--- src/rtl/instr_sequencer.sv ---
// Fetch/decode/execute sequencer for the 32x16 GPR datapath.
// It fetches one instruction over a req/valid handshake and latches it into the IR.
// It then strobes exec_en for EXEC_CYCLES cycles for ALU operations, or skips execution for jumps.
// Next it advances the PC, taking a flag-conditioned jump where the instruction asks for one.
// A HALT instruction parks the sequencer until start is asserted again.
module instr_sequencer #(
    parameter int PC_W        = 8,
    parameter int EXEC_CYCLES = 1,
    parameter int RESET_PC    = 0
) (
    input  logic            clk,
    input  logic            rst_n,
    input  logic            start,
    output logic            imem_req,
    output logic [PC_W-1:0] imem_addr,
    input  logic [31:0]     imem_rdata,
    input  logic            imem_valid,
    output logic [31:0]     ir_out,
    output logic            exec_en,
    input  logic            flag_zero,
    input  logic            flag_sign,
    input  logic            flag_carry,
    input  logic            flag_ovf,
    output logic [PC_W-1:0] pc_out,
    output logic            busy,
    output logic            halted
);

    typedef enum logic [2:0] {
        S_IDLE,
        S_FETCH,
        S_WAIT,
        S_DECODE,
        S_EXEC,
        S_NEXT,
        S_HALT
    } state_t;

    localparam logic [4:0] OP_JMP  = 5'd24;
    localparam logic [4:0] OP_JC   = 5'd25;
    localparam logic [4:0] OP_JZ   = 5'd26;
    localparam logic [4:0] OP_JS   = 5'd27;
    localparam logic [4:0] OP_JV   = 5'd28;
    localparam logic [4:0] OP_HALT = 5'd31;

    // Counter reload value: the EXEC state spans EXEC_CYCLES cycles, counting down to zero.
    localparam logic [3:0]      EXEC_LAST = 4'(EXEC_CYCLES - 1);
    localparam logic [PC_W-1:0] PC_INIT   = PC_W'(RESET_PC);

    state_t          state;
    logic [PC_W-1:0] pc;
    logic [3:0]      exec_cnt;
    logic [4:0]      oper_type;
    logic            is_jump;
    logic            jump_taken;

    assign oper_type = ir_out[31:27];
    assign is_jump   = (oper_type >= OP_JMP) && (oper_type <= OP_JV);
    assign imem_addr = pc;
    assign pc_out    = pc;

    // Jump decision from the IR opcode and the flags as they stand while in NEXT.
    always_comb begin
        // NOTE: default assignment first so no path leaves jump_taken unassigned (no latch).
        jump_taken = 1'b0;
        case (oper_type)
            OP_JMP:  jump_taken = 1'b1;
            OP_JC:   jump_taken = flag_carry;
            OP_JZ:   jump_taken = flag_zero;
            OP_JS:   jump_taken = flag_sign;
            OP_JV:   jump_taken = flag_ovf;
            default: jump_taken = 1'b0;
        endcase
    end

    // Sequencer FSM with all control outputs registered alongside the state.
    // NOTE: state and outputs use non-blocking assignments so every register samples pre-edge values.
    always_ff @(posedge clk or negedge rst_n) begin
        if (!rst_n) begin
            state    <= S_IDLE;
            pc       <= PC_INIT;
            ir_out   <= '0;
            exec_cnt <= '0;
            imem_req <= 1'b0;
            exec_en  <= 1'b0;
            busy     <= 1'b0;
            halted   <= 1'b0;
        end else begin
            case (state)
                S_IDLE: begin
                    if (start) begin
                        state    <= S_FETCH;
                        imem_req <= 1'b1;
                        busy     <= 1'b1;
                    end
                end
                // The request goes out this cycle; returns are only accepted in WAIT.
                S_FETCH: begin
                    state <= S_WAIT;
                end
                S_WAIT: begin
                    if (imem_valid) begin
                        ir_out   <= imem_rdata;
                        imem_req <= 1'b0;
                        state    <= S_DECODE;
                    end
                end
                S_DECODE: begin
                    if (oper_type == OP_HALT) begin
                        state  <= S_HALT;
                        busy   <= 1'b0;
                        halted <= 1'b1;
                    end else if (is_jump) begin
                        state <= S_NEXT;
                    end else begin
                        state    <= S_EXEC;
                        exec_en  <= 1'b1;
                        exec_cnt <= EXEC_LAST;
                    end
                end
                S_EXEC: begin
                    if (exec_cnt == 4'd0) begin
                        exec_en <= 1'b0;
                        state   <= S_NEXT;
                    end else begin
                        exec_cnt <= exec_cnt - 4'd1;
                    end
                end
                // Flags are sampled here, after the previous instruction has executed.
                S_NEXT: begin
                    if (jump_taken) begin
                        pc <= ir_out[PC_W-1:0];
                    end else begin
                        pc <= pc + 1'b1;
                    end
                    state    <= S_FETCH;
                    imem_req <= 1'b1;
                end
                // PC stays on the HALT instruction; a restart resumes at the following address.
                S_HALT: begin
                    if (start) begin
                        pc       <= pc + 1'b1;
                        state    <= S_FETCH;
                        imem_req <= 1'b1;
                        busy     <= 1'b1;
                        halted   <= 1'b0;
                    end
                end
                default: begin
                    state    <= S_IDLE;
                    imem_req <= 1'b0;
                    exec_en  <= 1'b0;
                    busy     <= 1'b0;
                    halted   <= 1'b0;
                end
            endcase
        end
    end

endmodule

--- config.mk ---
export PLATFORM = ihp-sg13g2
export DESIGN_NAME = instr_sequencer
export DESIGN_NICKNAME = d
export VERILOG_FILES = /design/src/rtl/instr_sequencer.sv
export SDC_FILE = /design/constraint.sdc
export NUM_CORES = 1
export LEC_CHECK = 0
export BUFFER_PORTS_ARGS = -buffer_cell sg13g2_buf_2
export CORE_ASPECT_RATIO = 1.4
export CORE_UTILIZATION = 25
export CTS_CLUSTER_DIAMETER = 60
export CTS_CLUSTER_SIZE = 4
export DETAILED_ROUTE_END_ITERATION = 8
export HOLD_SLACK_MARGIN = 0.12
export REMOVE_ABC_BUFFERS = 1
export SYNTH_ARGS = -nofsm -noshare
export SYNTH_HDL_FRONTEND = slang
export SYNTH_SLANG_ARGS = --single-unit
--- constraint.sdc ---
create_clock -name clk -period 2.5 [get_ports clk]
set_clock_uncertainty 0.2 [all_clocks]
set_input_delay 0.125 -clock clk [delete_from_list [all_inputs] [get_ports clk]]
set_output_delay 0.125 -clock clk [all_outputs]
set_load 0.01 [all_outputs]
Word level (Yosys, flattened, before mapping)
Cells that the tools add are included.
W data, S select, Z words.
{"block": "totals", "ff_bits": 51, "memories": 0, "out_inout_bits": 52, "mem_bits_ro": 0, "ram_bits": 0, "latchBits": 0}
{"block": "op_classes", "bitwise": 4, "multipliers": 0, "n_lt_le_gt_ge": 2, "shift": 0, "div": 0, "n_addsub": 2, "n_reduce_logical": 18, "eq_ne": 20, "n_mux": 26}
{"cell": "$eq A5 B5 Y1 const B", "n": 6}
{"cell": "$pmux W3 S6", "n": 1}
{"cell": "$mux W8", "n": 2}
{"cell": "$pmux W8 S2", "n": 1}
{"cell": "$ne A2 B2 Y1 const B", "n": 7}
{"cell": "$mux W4", "n": 3}
{"cell": "$reduce_and A3 Y1", "n": 4}
{"cell": "$reduce_or A5 Y1", "n": 2}
{"cell": "$eq A3 B3 Y1 const B", "n": 3}
{"cell": "$mux W1", "n": 9}
{"cell": "$mux W3", "n": 3}
{"cell": "$pmux W1 S3", "n": 3}
{"cell": "$add A8 B1 Y8 const B", "n": 1}
{"cell": "$pmux W4 S2", "n": 1}
{"cell": "$reduce_and A4 Y1", "n": 2}
{"cell": "$eq A3 B2 Y1 const B", "n": 2}
{"cell": "$ge A5 B5 Y1 const B", "n": 1}
{"cell": "$le A5 B5 Y1 const B", "n": 1}
{"cell": "$pmux W1 S5", "n": 1}
{"cell": "$logic_not A4 Y1", "n": 1}
{"cell": "$not A1 Y1", "n": 4}
{"cell": "$pmux W1 S4", "n": 1}
{"cell": "$reduce_and A2 Y1", "n": 2}
{"cell": "$reduce_bool A2 Y1", "n": 2}
{"cell": "9 further kinds", "n": 9}

Logic depth before layout (Yosys ltp)
Gate-level depths: netlist of run 1.
{"block": "logic_depth", "ltp_word": 5, "depth_mapped": 8, "depth_no_buf": 5}

Worst setup path after synthesis of run 1
No wires, ideal clock.
{"block": "synth_timing", "path_kind": "reg2reg", "startpoint": "reg ir_out[29]", "endpoint": "reg pc[2] (netlist: imem_addr[2])", "slack_ns": 1.253, "arrival_time_ns": 0.919, "required_time_ns": 2.172, "setup_time_ns": 0.128, "synth_period_minus_slack_ns": 1.247, "path_stages_with_launch": 8, "n_path_buf": 2, "cell_sequence": "dfrbpq_1 -> buf_8 -> nand3b_1 -> a21o_1 -> a21o_1 -> buf_4 -> mux2_1 -> a22oi_1"}
{"block": "synth_via", "elab_chain_cells": 4, "word_cells_on_any_way": 8, "cone_classes": "5 x eq/ne; 3 x mux"}
{"item": "from (decl)", "line_no": "18", "text": "output logic [31:0] ir_out,"}
{"item": "from (signal assigned)", "line_no": "103", "text": "ir_out <= imem_rdata;"}
{"item": "$eq A5 B5 Y1", "line_no": "66", "text": "case (oper_type)"}
{"item": "$pmux W1 S5 (*)", "line_no": "66"}
{"item": "$mux W8 (*)", "line_no": "131", "text": "if (jump_taken) begin"}
{"item": "$pmux W8 S2 (*)", "line_no": "89", "text": "case (state)"}
{"item": "to (signal assigned)", "line_no": "132", "text": "pc <= ir_out[PC_W-1:0];"}
{"item": "to (signal assigned)", "line_no": "134", "text": "pc <= pc + 1'b1;"}
{"item": "to (signal assigned)", "line_no": "142", "text": "pc <= pc + 1'b1;"}
{"item": "to (decl)", "line_no": "51", "text": "logic [PC_W-1:0] pc;"}
Mark *: on every way between the ends. The rest lies on a longest branch, timed or not.
A chain may end at the register's enable or synchronous reset.

Final worst setup path of run 1
{"block": "layout_timing", "startpoint": "in imem_valid", "endpoint": "reg ir_out[23]"}
{"block": "layout_via", "elab_chain_cells": 1}
{"item": "from (decl)", "line_no": "17", "text": "input logic imem_valid,"}
{"item": "$reduce_and A2 Y1 (no line)"}
No other way between the ends.

==> run summary, run 1 <==
Critical R2R Launch -> state[2]
Critical path data required time -> 2.36 ns
Insertion delay of the later-clocked pin in the worst-skew pair -> 0.18 ns
Maximum fanout along the worst path -> 7
Number of diodes added for antenna fixing -> 0
Final non-filler cell total -> 389
Cell occurring most often along the worst timing path -> sg13g2_dlygate4sd3_1
Maximum number of buffers from clock root to sink -> 2
Clock-pin slew reported for the worst setup and hold paths after clock tree synthesis -> 0.03 ns
Metal4 wire length -> 158 um
Routed wirelength normalized by instance count -> 26.5 um
Die height -> 195 um
Yosys top cell by area -> sg13g2_dfrbpq_1
Worst hold path type -> reg2reg
Seq/Total Area, Yosys -> 0.543
Final setup violation count -> 0
Count of cells along the worst hold path -> 1
Worst R2R Path Depth -> 6
Worst ir drop on vdd -> 4.59 mV
Number of antenna violations at the first check in global routing -> 0
Number of rows created at floorplan -> 42
First-pass detailed-route iteration total -> 4
Metal3 wire len -> 3870 um
Fraction of final layout cells sized beyond drive strength 1 -> 0.262
Wire length of the first global-routing pass -> 15900 um
Worst hold endpoint -> ir_out[22]
Post-DRT Antenna Nets -> 0
Post-CTS setup buffer count -> 0
Leakage -> 784 nW
Remaining global-route overflow -> 0
Via count of the first global-routing pass -> 2267
H-tree levels -> 3
R2R Path End -> ir_out[23]
Maximum single-stage delay on the critical path -> 0.44 ns
Number of pins exceeding their max-slew limit in the final report -> 0
Kind of critical path -> in2reg
Least-Margin Pin Slew -> 0.553 ns
Worst path setup slack after routing -> 0.440 ns
Unrepaired setup endpoints after global routing -> no
Initial DRC count -> 60
Setup_tns -> 0 ns
Power Dens Cells -> 541 mW/mm^2
Number of buffers created by CTS -> 9
Gate Count Post-Synth -> 245
TritonCTS clock tree -> built
Maximum number of pins on one net before global-route repair -> 9
Crit start category -> primary input
Crit path DAT -> 1.92 ns
Critical Path Sink Type -> flip-flop
Final cycle utilization of the critical path -> 0.824
Proportion of netlist area held by the largest area contributor -> 0.543
Slowest cell on the critical path -> sg13g2_nor3_1
Synthesized flop and latch total -> 51
Residual DRC count -> 0
Metal2 wire length -> 6300 um
Cell area after technology mapping -> 0.00460 mm^2
Final hold slack -> 0.116 ns
Setup slack after placement -> 0.844 ns
Post-placement cell count -> 334
Number of endpoints with negative hold slack in the final report -> 0
Buffer type at the clock tree root -> sg13g2_buf_8
Maximum Capacitance Violations -> 0
Status -> completed
Number of port buffers -> 91
Warning count from the yosys run -> 1
Average footprint of a synthesized cell -> 18.8 um^2
Total die area -> 0.0293 mm^2
Pins over their fanout limit -> 0
Net count of the finished layout -> 426
Crit-path cells -> dlygate4sd3_1, buf_2, inv_1, nor3_1, buf_1, mux2_1, dlygate4sd3_1
Overall die width -> 150 um
Min-delay src -> ir_out[22]
Count of different cell masters after synthesis -> 27
Via Count -> 2202
Highest attainable clock frequency -> 485 MHz
Clk sinks -> 51
Wire length after detailed routing -> 10300 um
Initial Utilization -> 0.254
Area of the core -> 0.0181 mm^2
Synthesis-to-finish area growth -> 35.1%
Final HPWL DP -> 7930 um
Top cells by area, synth -> sg13g2_dfrbpq_1 (54%), sg13g2_mux2_1 (13%), sg13g2_o21ai_1 (5.1%)
Taps Inserted -> 0
Vias per std cell -> 5.66
Register-to-Register Setup Slack -> 0.50 ns
Overall routing resource usage -> 0.0488
Power after layout -> 3.36 mW
Global placer's final weighted congestion -> 0.560
Shortest period the worst path allows -> 2.06 ns
Tightest slew margin relative to the limit -> 0.779
Ports -> 92
## timing repair
action,in CTS,in global routing
hold endpoints to repair,44,0
hold buffers,41,0
resized for setup,0,0
## state kept, by name, indices dropped and copies added (netlist names)
register   cells
imem_addr      8
exec_cnt       4
imem_req       1
ir_out        32
state          3
exec_en        1
busy           1
halted         1
## worst max path at each step
stage	from	end	slack, ns	cells after the start
finish	imem_valid	ir_out[23]	0.44	7
global route	imem_valid	ir_out[23]	0.32	7
CTS	imem_valid	ir_out[21]	0.43	7
detailed placement	state[2]	ir_out[29]	0.84	5
global placement	state[2]	ir_out[22]	0.86	5
floorplan	state[2]	ir_out[0]	-0.18	4
## layout make-up
type	instances	area [um^2]
clock buffer	9	212
clock inverter	5	27.2
fill	1191	11900
inverter	13	72.6
multi-input combinational	160	1770
sequential	51	2500
timing repair buffer	151	1630
## report_power, final
group	switching (mW)	internal (mW)
logic	0.533	0.601
clock network	0.208	0.271
registers	0.181	1.57
total	0.922	2.44
## Yosys cell counts, drive strengths merged
cell type	n
dfrbpq	51
nand3	15
buf	21
and2	9
inv	13
a21oi	10
nor4	2
nor2b	3
nand2b	2
mux2	33
a221oi	1
a22oi	5
o21ai	26
nor2	8
nand2	25
or2	1
nand4	2
and3	2
and4	2
nor3	5
nand3b	4
a21o	5
## cell usage in the layout (no fill, tap or decap), types with 2 or more instances in the layout
master                instances
sg13g2_buf_2                 91
sg13g2_dfrbpq_1              51
sg13g2_dlygate4sd3_1         41
sg13g2_mux2_1                33
sg13g2_o21ai_1               26
sg13g2_nand2_1               25
sg13g2_buf_1                 19
sg13g2_inv_1                 17
sg13g2_nand3_1               15
sg13g2_a21oi_1                9
sg13g2_and2_1                 9
sg13g2_buf_8                  9
sg13g2_nor2_1                 8
sg13g2_nor3_1                 5
sg13g2_a22oi_1                5
sg13g2_a21o_1                 5
sg13g2_nand3b_1               4
sg13g2_nor2b_1                3
sg13g2_and4_1                 2
sg13g2_nor4_1                 2
sg13g2_nand2b_1               2
sg13g2_and3_1                 2
sg13g2_nand4_1                2
## kinds of logic (layout without fill, tap and decap cells)
group	count (synthesis)	in the layout	synth area share
compound gates	47	47	0.101
buf+inv	34	178	0.0722
flops	51	51	0.543
mux	33	33	0.130
simple gates	80	80	0.153
## worst max-delay path: cells and delay by family
| family | cells | cell delay [ns] |
|---|---|---|
| buf+inv | 5 | 1.14 |
| simple gates | 1 | 0.44 |
| mux | 1 | 0.20 |
## through the flow
step	cell area [um^2]	utilization
after floorplan	4340	-
after global placement	5300	0.292
after detailed placement	5300	0.292
after CTS	6210	0.343
after global routing	6210	0.343
final	6210	0.343
## metal layers
layer	global-route usage	up-vias	part of all wire
Metal1	-	1176	-
Metal2	0.137	993	0.61
Metal3	0.0652	33	0.37
Metal4	0	0	0.015
Metal5	0	-	0
Power figures use the tool's default switching activity.
==> inputs of run 2 (changes only) <==
--- a/config.mk
+++ b/config.mk
@@ -5,6 +5,7 @@
 export SDC_FILE = /design/constraint.sdc
 export NUM_CORES = 1
 export LEC_CHECK = 0
+export ABC_AREA = 1
 export BUFFER_PORTS_ARGS = -buffer_cell sg13g2_buf_2
 export CORE_ASPECT_RATIO = 1.4
 export CORE_UTILIZATION = 25
==> constraint.sdc (replaced) <==
create_clock -name clk -period 2.1 [get_ports clk]
set_clock_uncertainty 0.2 [all_clocks]
set_input_delay 0.105 -clock clk [delete_from_list [all_inputs] [get_ports clk]]
set_output_delay 0.105 -clock clk [all_outputs]
set_load 0.01 [all_outputs]
==> run summary, run 2 <==
Die height -> 195 um
First-pass detailed-route iteration total -> 4
Number of antenna violations at the first check in global routing -> 0
Post-placement cell count -> 373
Shortest period the worst path allows -> 1.80 ns
Leakage -> 781 nW
Residual DRC count -> 0
Portion of total power attributed to sequential cells -> 0.506
Average footprint of a synthesized cell -> 16.6 um^2
Gate Count Post-Synth -> 276
Power Internal -> 2.96 mW
Register ranked first by flip-flop count -> ir_out
Routed wirelength normalized by instance count -> 25.0 um
Synthesis-to-finish area growth -> 38.4%
Initial DRC count -> 166
Vias per std cell -> 5.46
Wire length after detailed routing -> 10700 um
Worst hold endpoint -> halted
Proportion of netlist area held by the largest area contributor -> 0.544
Status -> completed
Most frequent standard cell in the layout excluding fill and tap cells -> sg13g2_buf_2
Register-to-Register Setup Slack -> 0.30 ns
Overall routing resource usage -> 0.0513
Top cell types by occurrence after synthesis -> sg13g2_dfrbpq_1 (51), sg13g2_nand2_1 (42), sg13g2_inv_1 (28)
Crit start category -> flip-flop
Least-Margin Pin Slew -> 0.331 ns
Overall die width -> 150 um
Ports -> 92
Post-CTS setup buffer count -> 0
Insertion delay of the later-clocked pin in the worst-skew pair -> 0.18 ns
Maximum Capacitance Violations -> 0
Min-delay src -> halted
Net count of the finished layout -> 466
Power after layout -> 4.17 mW
Critical R2R Launch -> state[1]
Taps Inserted -> 0
TritonCTS clock tree -> built
Wire length of the first global-routing pass -> 16600 um
Count of different cell masters after synthesis -> 26
Unrepaired setup endpoints after global routing -> no
Total die area -> 0.0292 mm^2
Post-DRT Antenna Nets -> 0
Number of endpoints with negative hold slack in the final report -> 0
Buffer type at the clock tree root -> sg13g2_buf_8
Via count of the first global-routing pass -> 2437
Critical Path Sink Type -> flip-flop
Pins over their fanout limit -> 0
Number of rows created at floorplan -> 42
Net switching power -> 1.21 mW
# fillers -> 1171
Clock network power share -> 0.136
Dominant synthesized flop cell -> sg13g2_dfrbpq_1
Maximum number of buffers from clock root to sink -> 2
Warning count from the yosys run -> 1
Number of diodes added for antenna fixing -> 0
Worst ir drop on vdd -> 13.2 mV
Final hold slack -> 0.116 ns
Cell area after technology mapping -> 0.00459 mm^2
H-tree levels -> 3
Most used cells in the layout excluding fill and tap cells -> sg13g2_buf_2 (91), sg13g2_dfrbpq_1 (51), sg13g2_nand2_1 (42), sg13g2_dlygate4sd3_1 (42), sg13g2_inv_1 (33)
Maximum number of pins on one net before global-route repair -> 9
Count of cells along the worst hold path -> 2
Via Count -> 2342
Synthesized flop and latch total -> 51
Initial Utilization -> 0.253
Most frequent cell after synthesis -> sg13g2_dfrbpq_1
Clk sinks -> 51
Critical path data required time -> 1.96 ns
Share of total power consumed by net switching -> 0.291
Power Dens Cells -> 657 mW/mm^2
Crit path DAT -> 1.65 ns
Yosys top cell by area -> sg13g2_dfrbpq_1
Clock-pin slew reported for the worst setup and hold paths after clock tree synthesis -> 0.03 ns
Fraction of final layout cells sized beyond drive strength 1 -> 0.273
Number of flip-flops under the largest register name -> 32
Area of the core -> 0.0181 mm^2
Post-detailed-placement cell area -> 0.00542 mm^2
Worst R2R Path Depth -> 8
Highest attainable clock frequency -> 557 MHz
Combinational share of power -> 0.358
Kind of critical path -> reg2reg
Final HPWL DP -> 8240 um
Tightest slew margin relative to the limit -> 0.868
Number of port buffers -> 91
Remaining global-route overflow -> 0
Seq/Total Area, Yosys -> 0.544
Final instance area -> 0.00635 mm^2
Top cells by area, synth -> sg13g2_dfrbpq_1 (54%), sg13g2_mux2_1 (8.3%), sg13g2_nand2_1 (6.6%)
Maximum fanout along the worst path -> 8
Final setup violation count -> 0
Setup_tns -> 0 ns
Final non-filler cell total -> 429
Number of buffers created by CTS -> 9
Worst hold path type -> reg2reg
R2R Path End -> ir_out[3]
Number of pins exceeding their max-slew limit in the final report -> 0
Final cycle utilization of the critical path -> 0.856
Global placer's final weighted congestion -> 0.524
==> run 2: logic make-up (layout without fill, tap and decap cells) <==
kind of cell	after synthesis	count (layout)	synth area share
AOI/OAI and AO/OA	33	33	0.0656
xor gates and xnor gates	5	5	0.0158
buffers and inverters	46	199	0.0700
DFF	51	51	0.544
muxes	21	21	0.0830
and+or+nand+nor	120	120	0.221
==> run 2: per-stage QoR <==
stage	util	worst slack, ns
floorplan	-	0.379
global placement	0.299	0.672
detailed placement	0.299	0.652
CTS	0.350	0.307
global route	0.350	0.184
finish	0.350	0.303
==> run 2: how the worst max path moves through the flow <==
| stage | to | cells past startpoint | start | slack [ns] |
|---|---|---|---|---|
| floorplan | ir_out[10] | 3 | state[2] | 0.38 |
| global placement | ir_out[22] | 6 | state[1] | 0.67 |
| detailed placement | ir_out[22] | 6 | state[1] | 0.65 |
| CTS | ir_out[3] | 8 | state[1] | 0.31 |
| global route | ir_out[3] | 8 | state[1] | 0.18 |
| finish | ir_out[3] | 8 | state[1] | 0.30 |
==> run 2: per-layer routing <==
| layer | up-vias | global-route usage | routed length (um) |
|---|---|---|---|
| Metal4 | 0 | 0 | 155 |
| Metal1 | 1232 | - | - |
| Metal3 | 40 | 0.0756 | 4370 |
| Metal5 | - | 0 | 0 |
| Metal2 | 1070 | 0.135 | 6210 |
==> run 2: power groups by stage <==
| stage | logic (mW) | registers [mW] | clock network (mW) |
|---|---|---|---|
| 5_1_grt | 1.65 | 2.15 | 0.618 |
| 3_5_place_dp | 1.38 | 2.12 | 0 |
| 2_1_floorplan | 0.696 | 2.18 | 0 |
| 3_3_place_gp | 1.37 | 2.11 | 0 |
| 6_report | 1.49 | 2.11 | 0.568 |
| 4_1_cts | 1.49 | 2.11 | 0.583 |
==> run 2: area by class of cell <==
type | instances | area [um^2] | share of cell area
inverters | 31 | 178 | 0.0280
clock inverters | 5 | 27.2 | 0.00429
flip-flops and latches | 51 | 2500 | 0.394
repair buffers | 154 | 1660 | 0.262
clock buffers | 9 | 212 | 0.0334
multi-input cells | 179 | 1770 | 0.279
==> run 2: timing repair <==
item | 4_1_cts | 5_1_grt
gates resized for setup | 0 | 0
hold endpoints to repair | 45 | 0
hold buffers | 42 | 0
==> run 2: critical path, cell delays in order, from the launching register on <==
cell,delay [ns]
sg13g2_dfrbpq_1,0.23
sg13g2_inv_4,0.06
sg13g2_nor3_2,0.11
sg13g2_nand2_1,0.21
sg13g2_buf_1,0.15
sg13g2_buf_1,0.17
sg13g2_nor2_1,0.08
sg13g2_a21oi_1,0.05
sg13g2_dlygate4sd3_1,0.40
==> inputs of run 3 (changes only) <==
==> constraint.sdc (replaced) <==
create_clock -name clk -period 1.5 [get_ports clk]
set_clock_uncertainty 0.2 [all_clocks]
set_input_delay 0.075 -clock clk [delete_from_list [all_inputs] [get_ports clk]]
set_output_delay 0.075 -clock clk [all_outputs]
set_load 0.01 [all_outputs]
==> run summary, run 3 (synthesis gave the netlist of run 2 again) <==
Number of pins exceeding their max-slew limit in the final report -> 0
Number of antenna violations at the first check in global routing -> 0
Wire length after detailed routing -> 10900 um
Maximum number of buffers from clock root to sink -> 2
Synthesis-to-finish area growth -> 41.1%
Vias per std cell -> 5.28
Buffer type at the clock tree root -> sg13g2_buf_8
Crit path DAT -> 1.29 ns
Shortest period the worst path allows -> 1.43 ns
Setup slack after placement -> 0.147 ns
Final cycle utilization of the critical path -> 0.951
Critical R2R Launch -> state[0]
Power Dens Cells -> 905 mW/mm^2
Worst path setup slack after routing -> 0.0738 ns
Kind of critical path -> reg2reg
H-tree levels -> 3
Count of cells along the worst hold path -> 1
# fillers -> 1190
Die height -> 195 um
Maximum number of pins on one net before global-route repair -> 9
Remaining global-route overflow -> 0
Crit-path cells -> nor3_2, nand2_2, buf_2, nor2_1, dlygate4sd3_1, a21oi_1
Maximum fanout along the worst path -> 8
Number of buffers created by CTS -> 9
Number of diodes added for antenna fixing -> 0
TritonCTS clock tree -> built
Worst ir drop on vdd -> 15.3 mV
Net count of the finished layout -> 474
First-pass detailed-route iteration total -> 4
Wire length of the first global-routing pass -> 16500 um
Worst hold path type -> reg2reg
Post-DRT Antenna Nets -> 0
Clock-pin slew reported for the worst setup and hold paths after clock tree synthesis -> 0.03 ns
Maximum single-stage delay on the critical path -> 0.39 ns
Register ranked first by flip-flop count -> ir_out
Number of endpoints with negative hold slack in the final report -> 0
Taps Inserted -> 0
Number of rows created at floorplan -> 42
Tightest slew margin relative to the limit -> 0.869
Ports -> 92
Min-delay src -> ir_out[9]
Residual DRC count -> 0
R2R Path End -> ir_out[28]
Critical Path Sink Type -> flip-flop
Initial DRC count -> 85
Setup_tns -> 0 ns
Status -> completed
Routed wirelength normalized by instance count -> 25.0 um
Insertion delay of the later-clocked pin in the worst-skew pair -> 0.18 ns
Worst hold endpoint -> ir_out[9]
Overall routing resource usage -> 0.0516
Fraction of final layout cells sized beyond drive strength 1 -> 0.286
Most frequent standard cell in the layout excluding fill and tap cells -> sg13g2_buf_2
Unrepaired setup endpoints after global routing -> yes
Overall die width -> 150 um
Via Count -> 2306
Post-CTS setup buffer count -> 0
Crit start category -> flip-flop
Clk sinks -> 51
Initial Utilization -> 0.253
Highest attainable clock frequency -> 701 MHz
Metal4 wire length -> 157 um
Final setup violation count -> 0
Maximum Capacitance Violations -> 0
Pins over their fanout limit -> 0
Global placer's final weighted congestion -> 0.522
Leakage -> 770 nW
Register-to-Register Setup Slack -> 0.07 ns
Most used cells in the layout excluding fill and tap cells -> sg13g2_buf_2 (94), sg13g2_dfrbpq_1 (48), sg13g2_dlygate4sd3_1 (47)
Metal3 wire len -> 4240 um
Metal2 wire length -> 6520 um
Area of the core -> 0.0181 mm^2
Via count of the first global-routing pass -> 2371
Buffers plus inverters on the worst setup path -> 2
Total die area -> 0.0292 mm^2
Slowest cell on the critical path -> sg13g2_dlygate4sd3_1
Worst path top cell family by delay -> buffers and inverters
Critical path data required time -> 1.36 ns
Number of flip-flops under the largest register name -> 32
Final HPWL DP -> 8360 um
Least-Margin Pin Slew -> 0.328 ns
Worst R2R Path Depth -> 6
Number of port buffers -> 91
## run 3: changes by cell type in the layout (fill, tap and decap cells not counted), sizes merged
cell | previous run | this run
buf | 121 | 124
dlygate4sd3 | 42 | 47
## run 3: report_power, final
group | switching, mW | internal [mW]
registers | 0.292 | 2.67
clock network | 0.349 | 0.452
logic | 1.05 | 1.04
total | 1.69 | 4.17
## run 3: final cells by class
cell class / instances / area [um^2] / area share
Sequential cell: 51 / 2500 / 0.387
Clock buffer: 9 / 212 / 0.0328
Clock inverter: 5 / 27.2 / 0.00420
Inverter: 31 / 178 / 0.0275
Timing Repair Buffer: 162 / 1780 / 0.275
Multi-Input combinational cell: 179 / 1770 / 0.274
## run 3: layer usage
metal   GRT usage  vias up  part of all wire
Metal1          -     1257                 -
Metal2      0.143     1017              0.60
Metal3     0.0704       32              0.39
Metal4          0        0             0.014
Metal5          0        -                 0
## run 3: timing repair
| item | in CTS | in global routing |
|---|---|---|
| setup endpoints to repair | 0 | 6 |
| hold buffers | 47 | 0 |
| hold endpoints to repair | 51 | 0 |
| resized for setup | 0 | 4 |
## run 3: how the worst max path moves through the flow
stage,startpoint,to,slack (ns),cells after the start
6_report,state[0],ir_out[28],0.07,6
5_1_grt,state[0],ir_out[28],-0.0009,6
4_1_cts,state[1],ir_out[12],0.04,6
3_5_place_dp,ir_out[29],imem_addr[4],0.15,10
3_3_place_gp,state[1],ir_out[18],0.17,6
2_1_floorplan,state[2],ir_out[10],-0.22,3
## run 3: worst register-to-register path, delay by kind of cell (launching register included)
family                 cells  stage delay (ns)
buffers and inverters      2             0.52
flip-flops                 1             0.23
AO/OA/AOI/OAI              1             0.03
AND/OR/NAND/NOR            3             0.32
## run 3: per-stage QoR
step | total power, mW | cells | hold WS [ns] | instance area [um^2] | utilization
floorplan | 4.03 | 261 | -0.0280 | 4450 | -
CTS | 5.91 | 437 | 0.122 | 6460 | 0.356
finish | 5.86 | 437 | 0.117 | 6470 | 0.357
detailed placement | 4.92 | 376 | 0.0543 | 5460 | 0.301
global route | 6.22 | 437 | 0.130 | 6470 | 0.357
global placement | 4.88 | 376 | 0.0519 | 5460 | 0.301
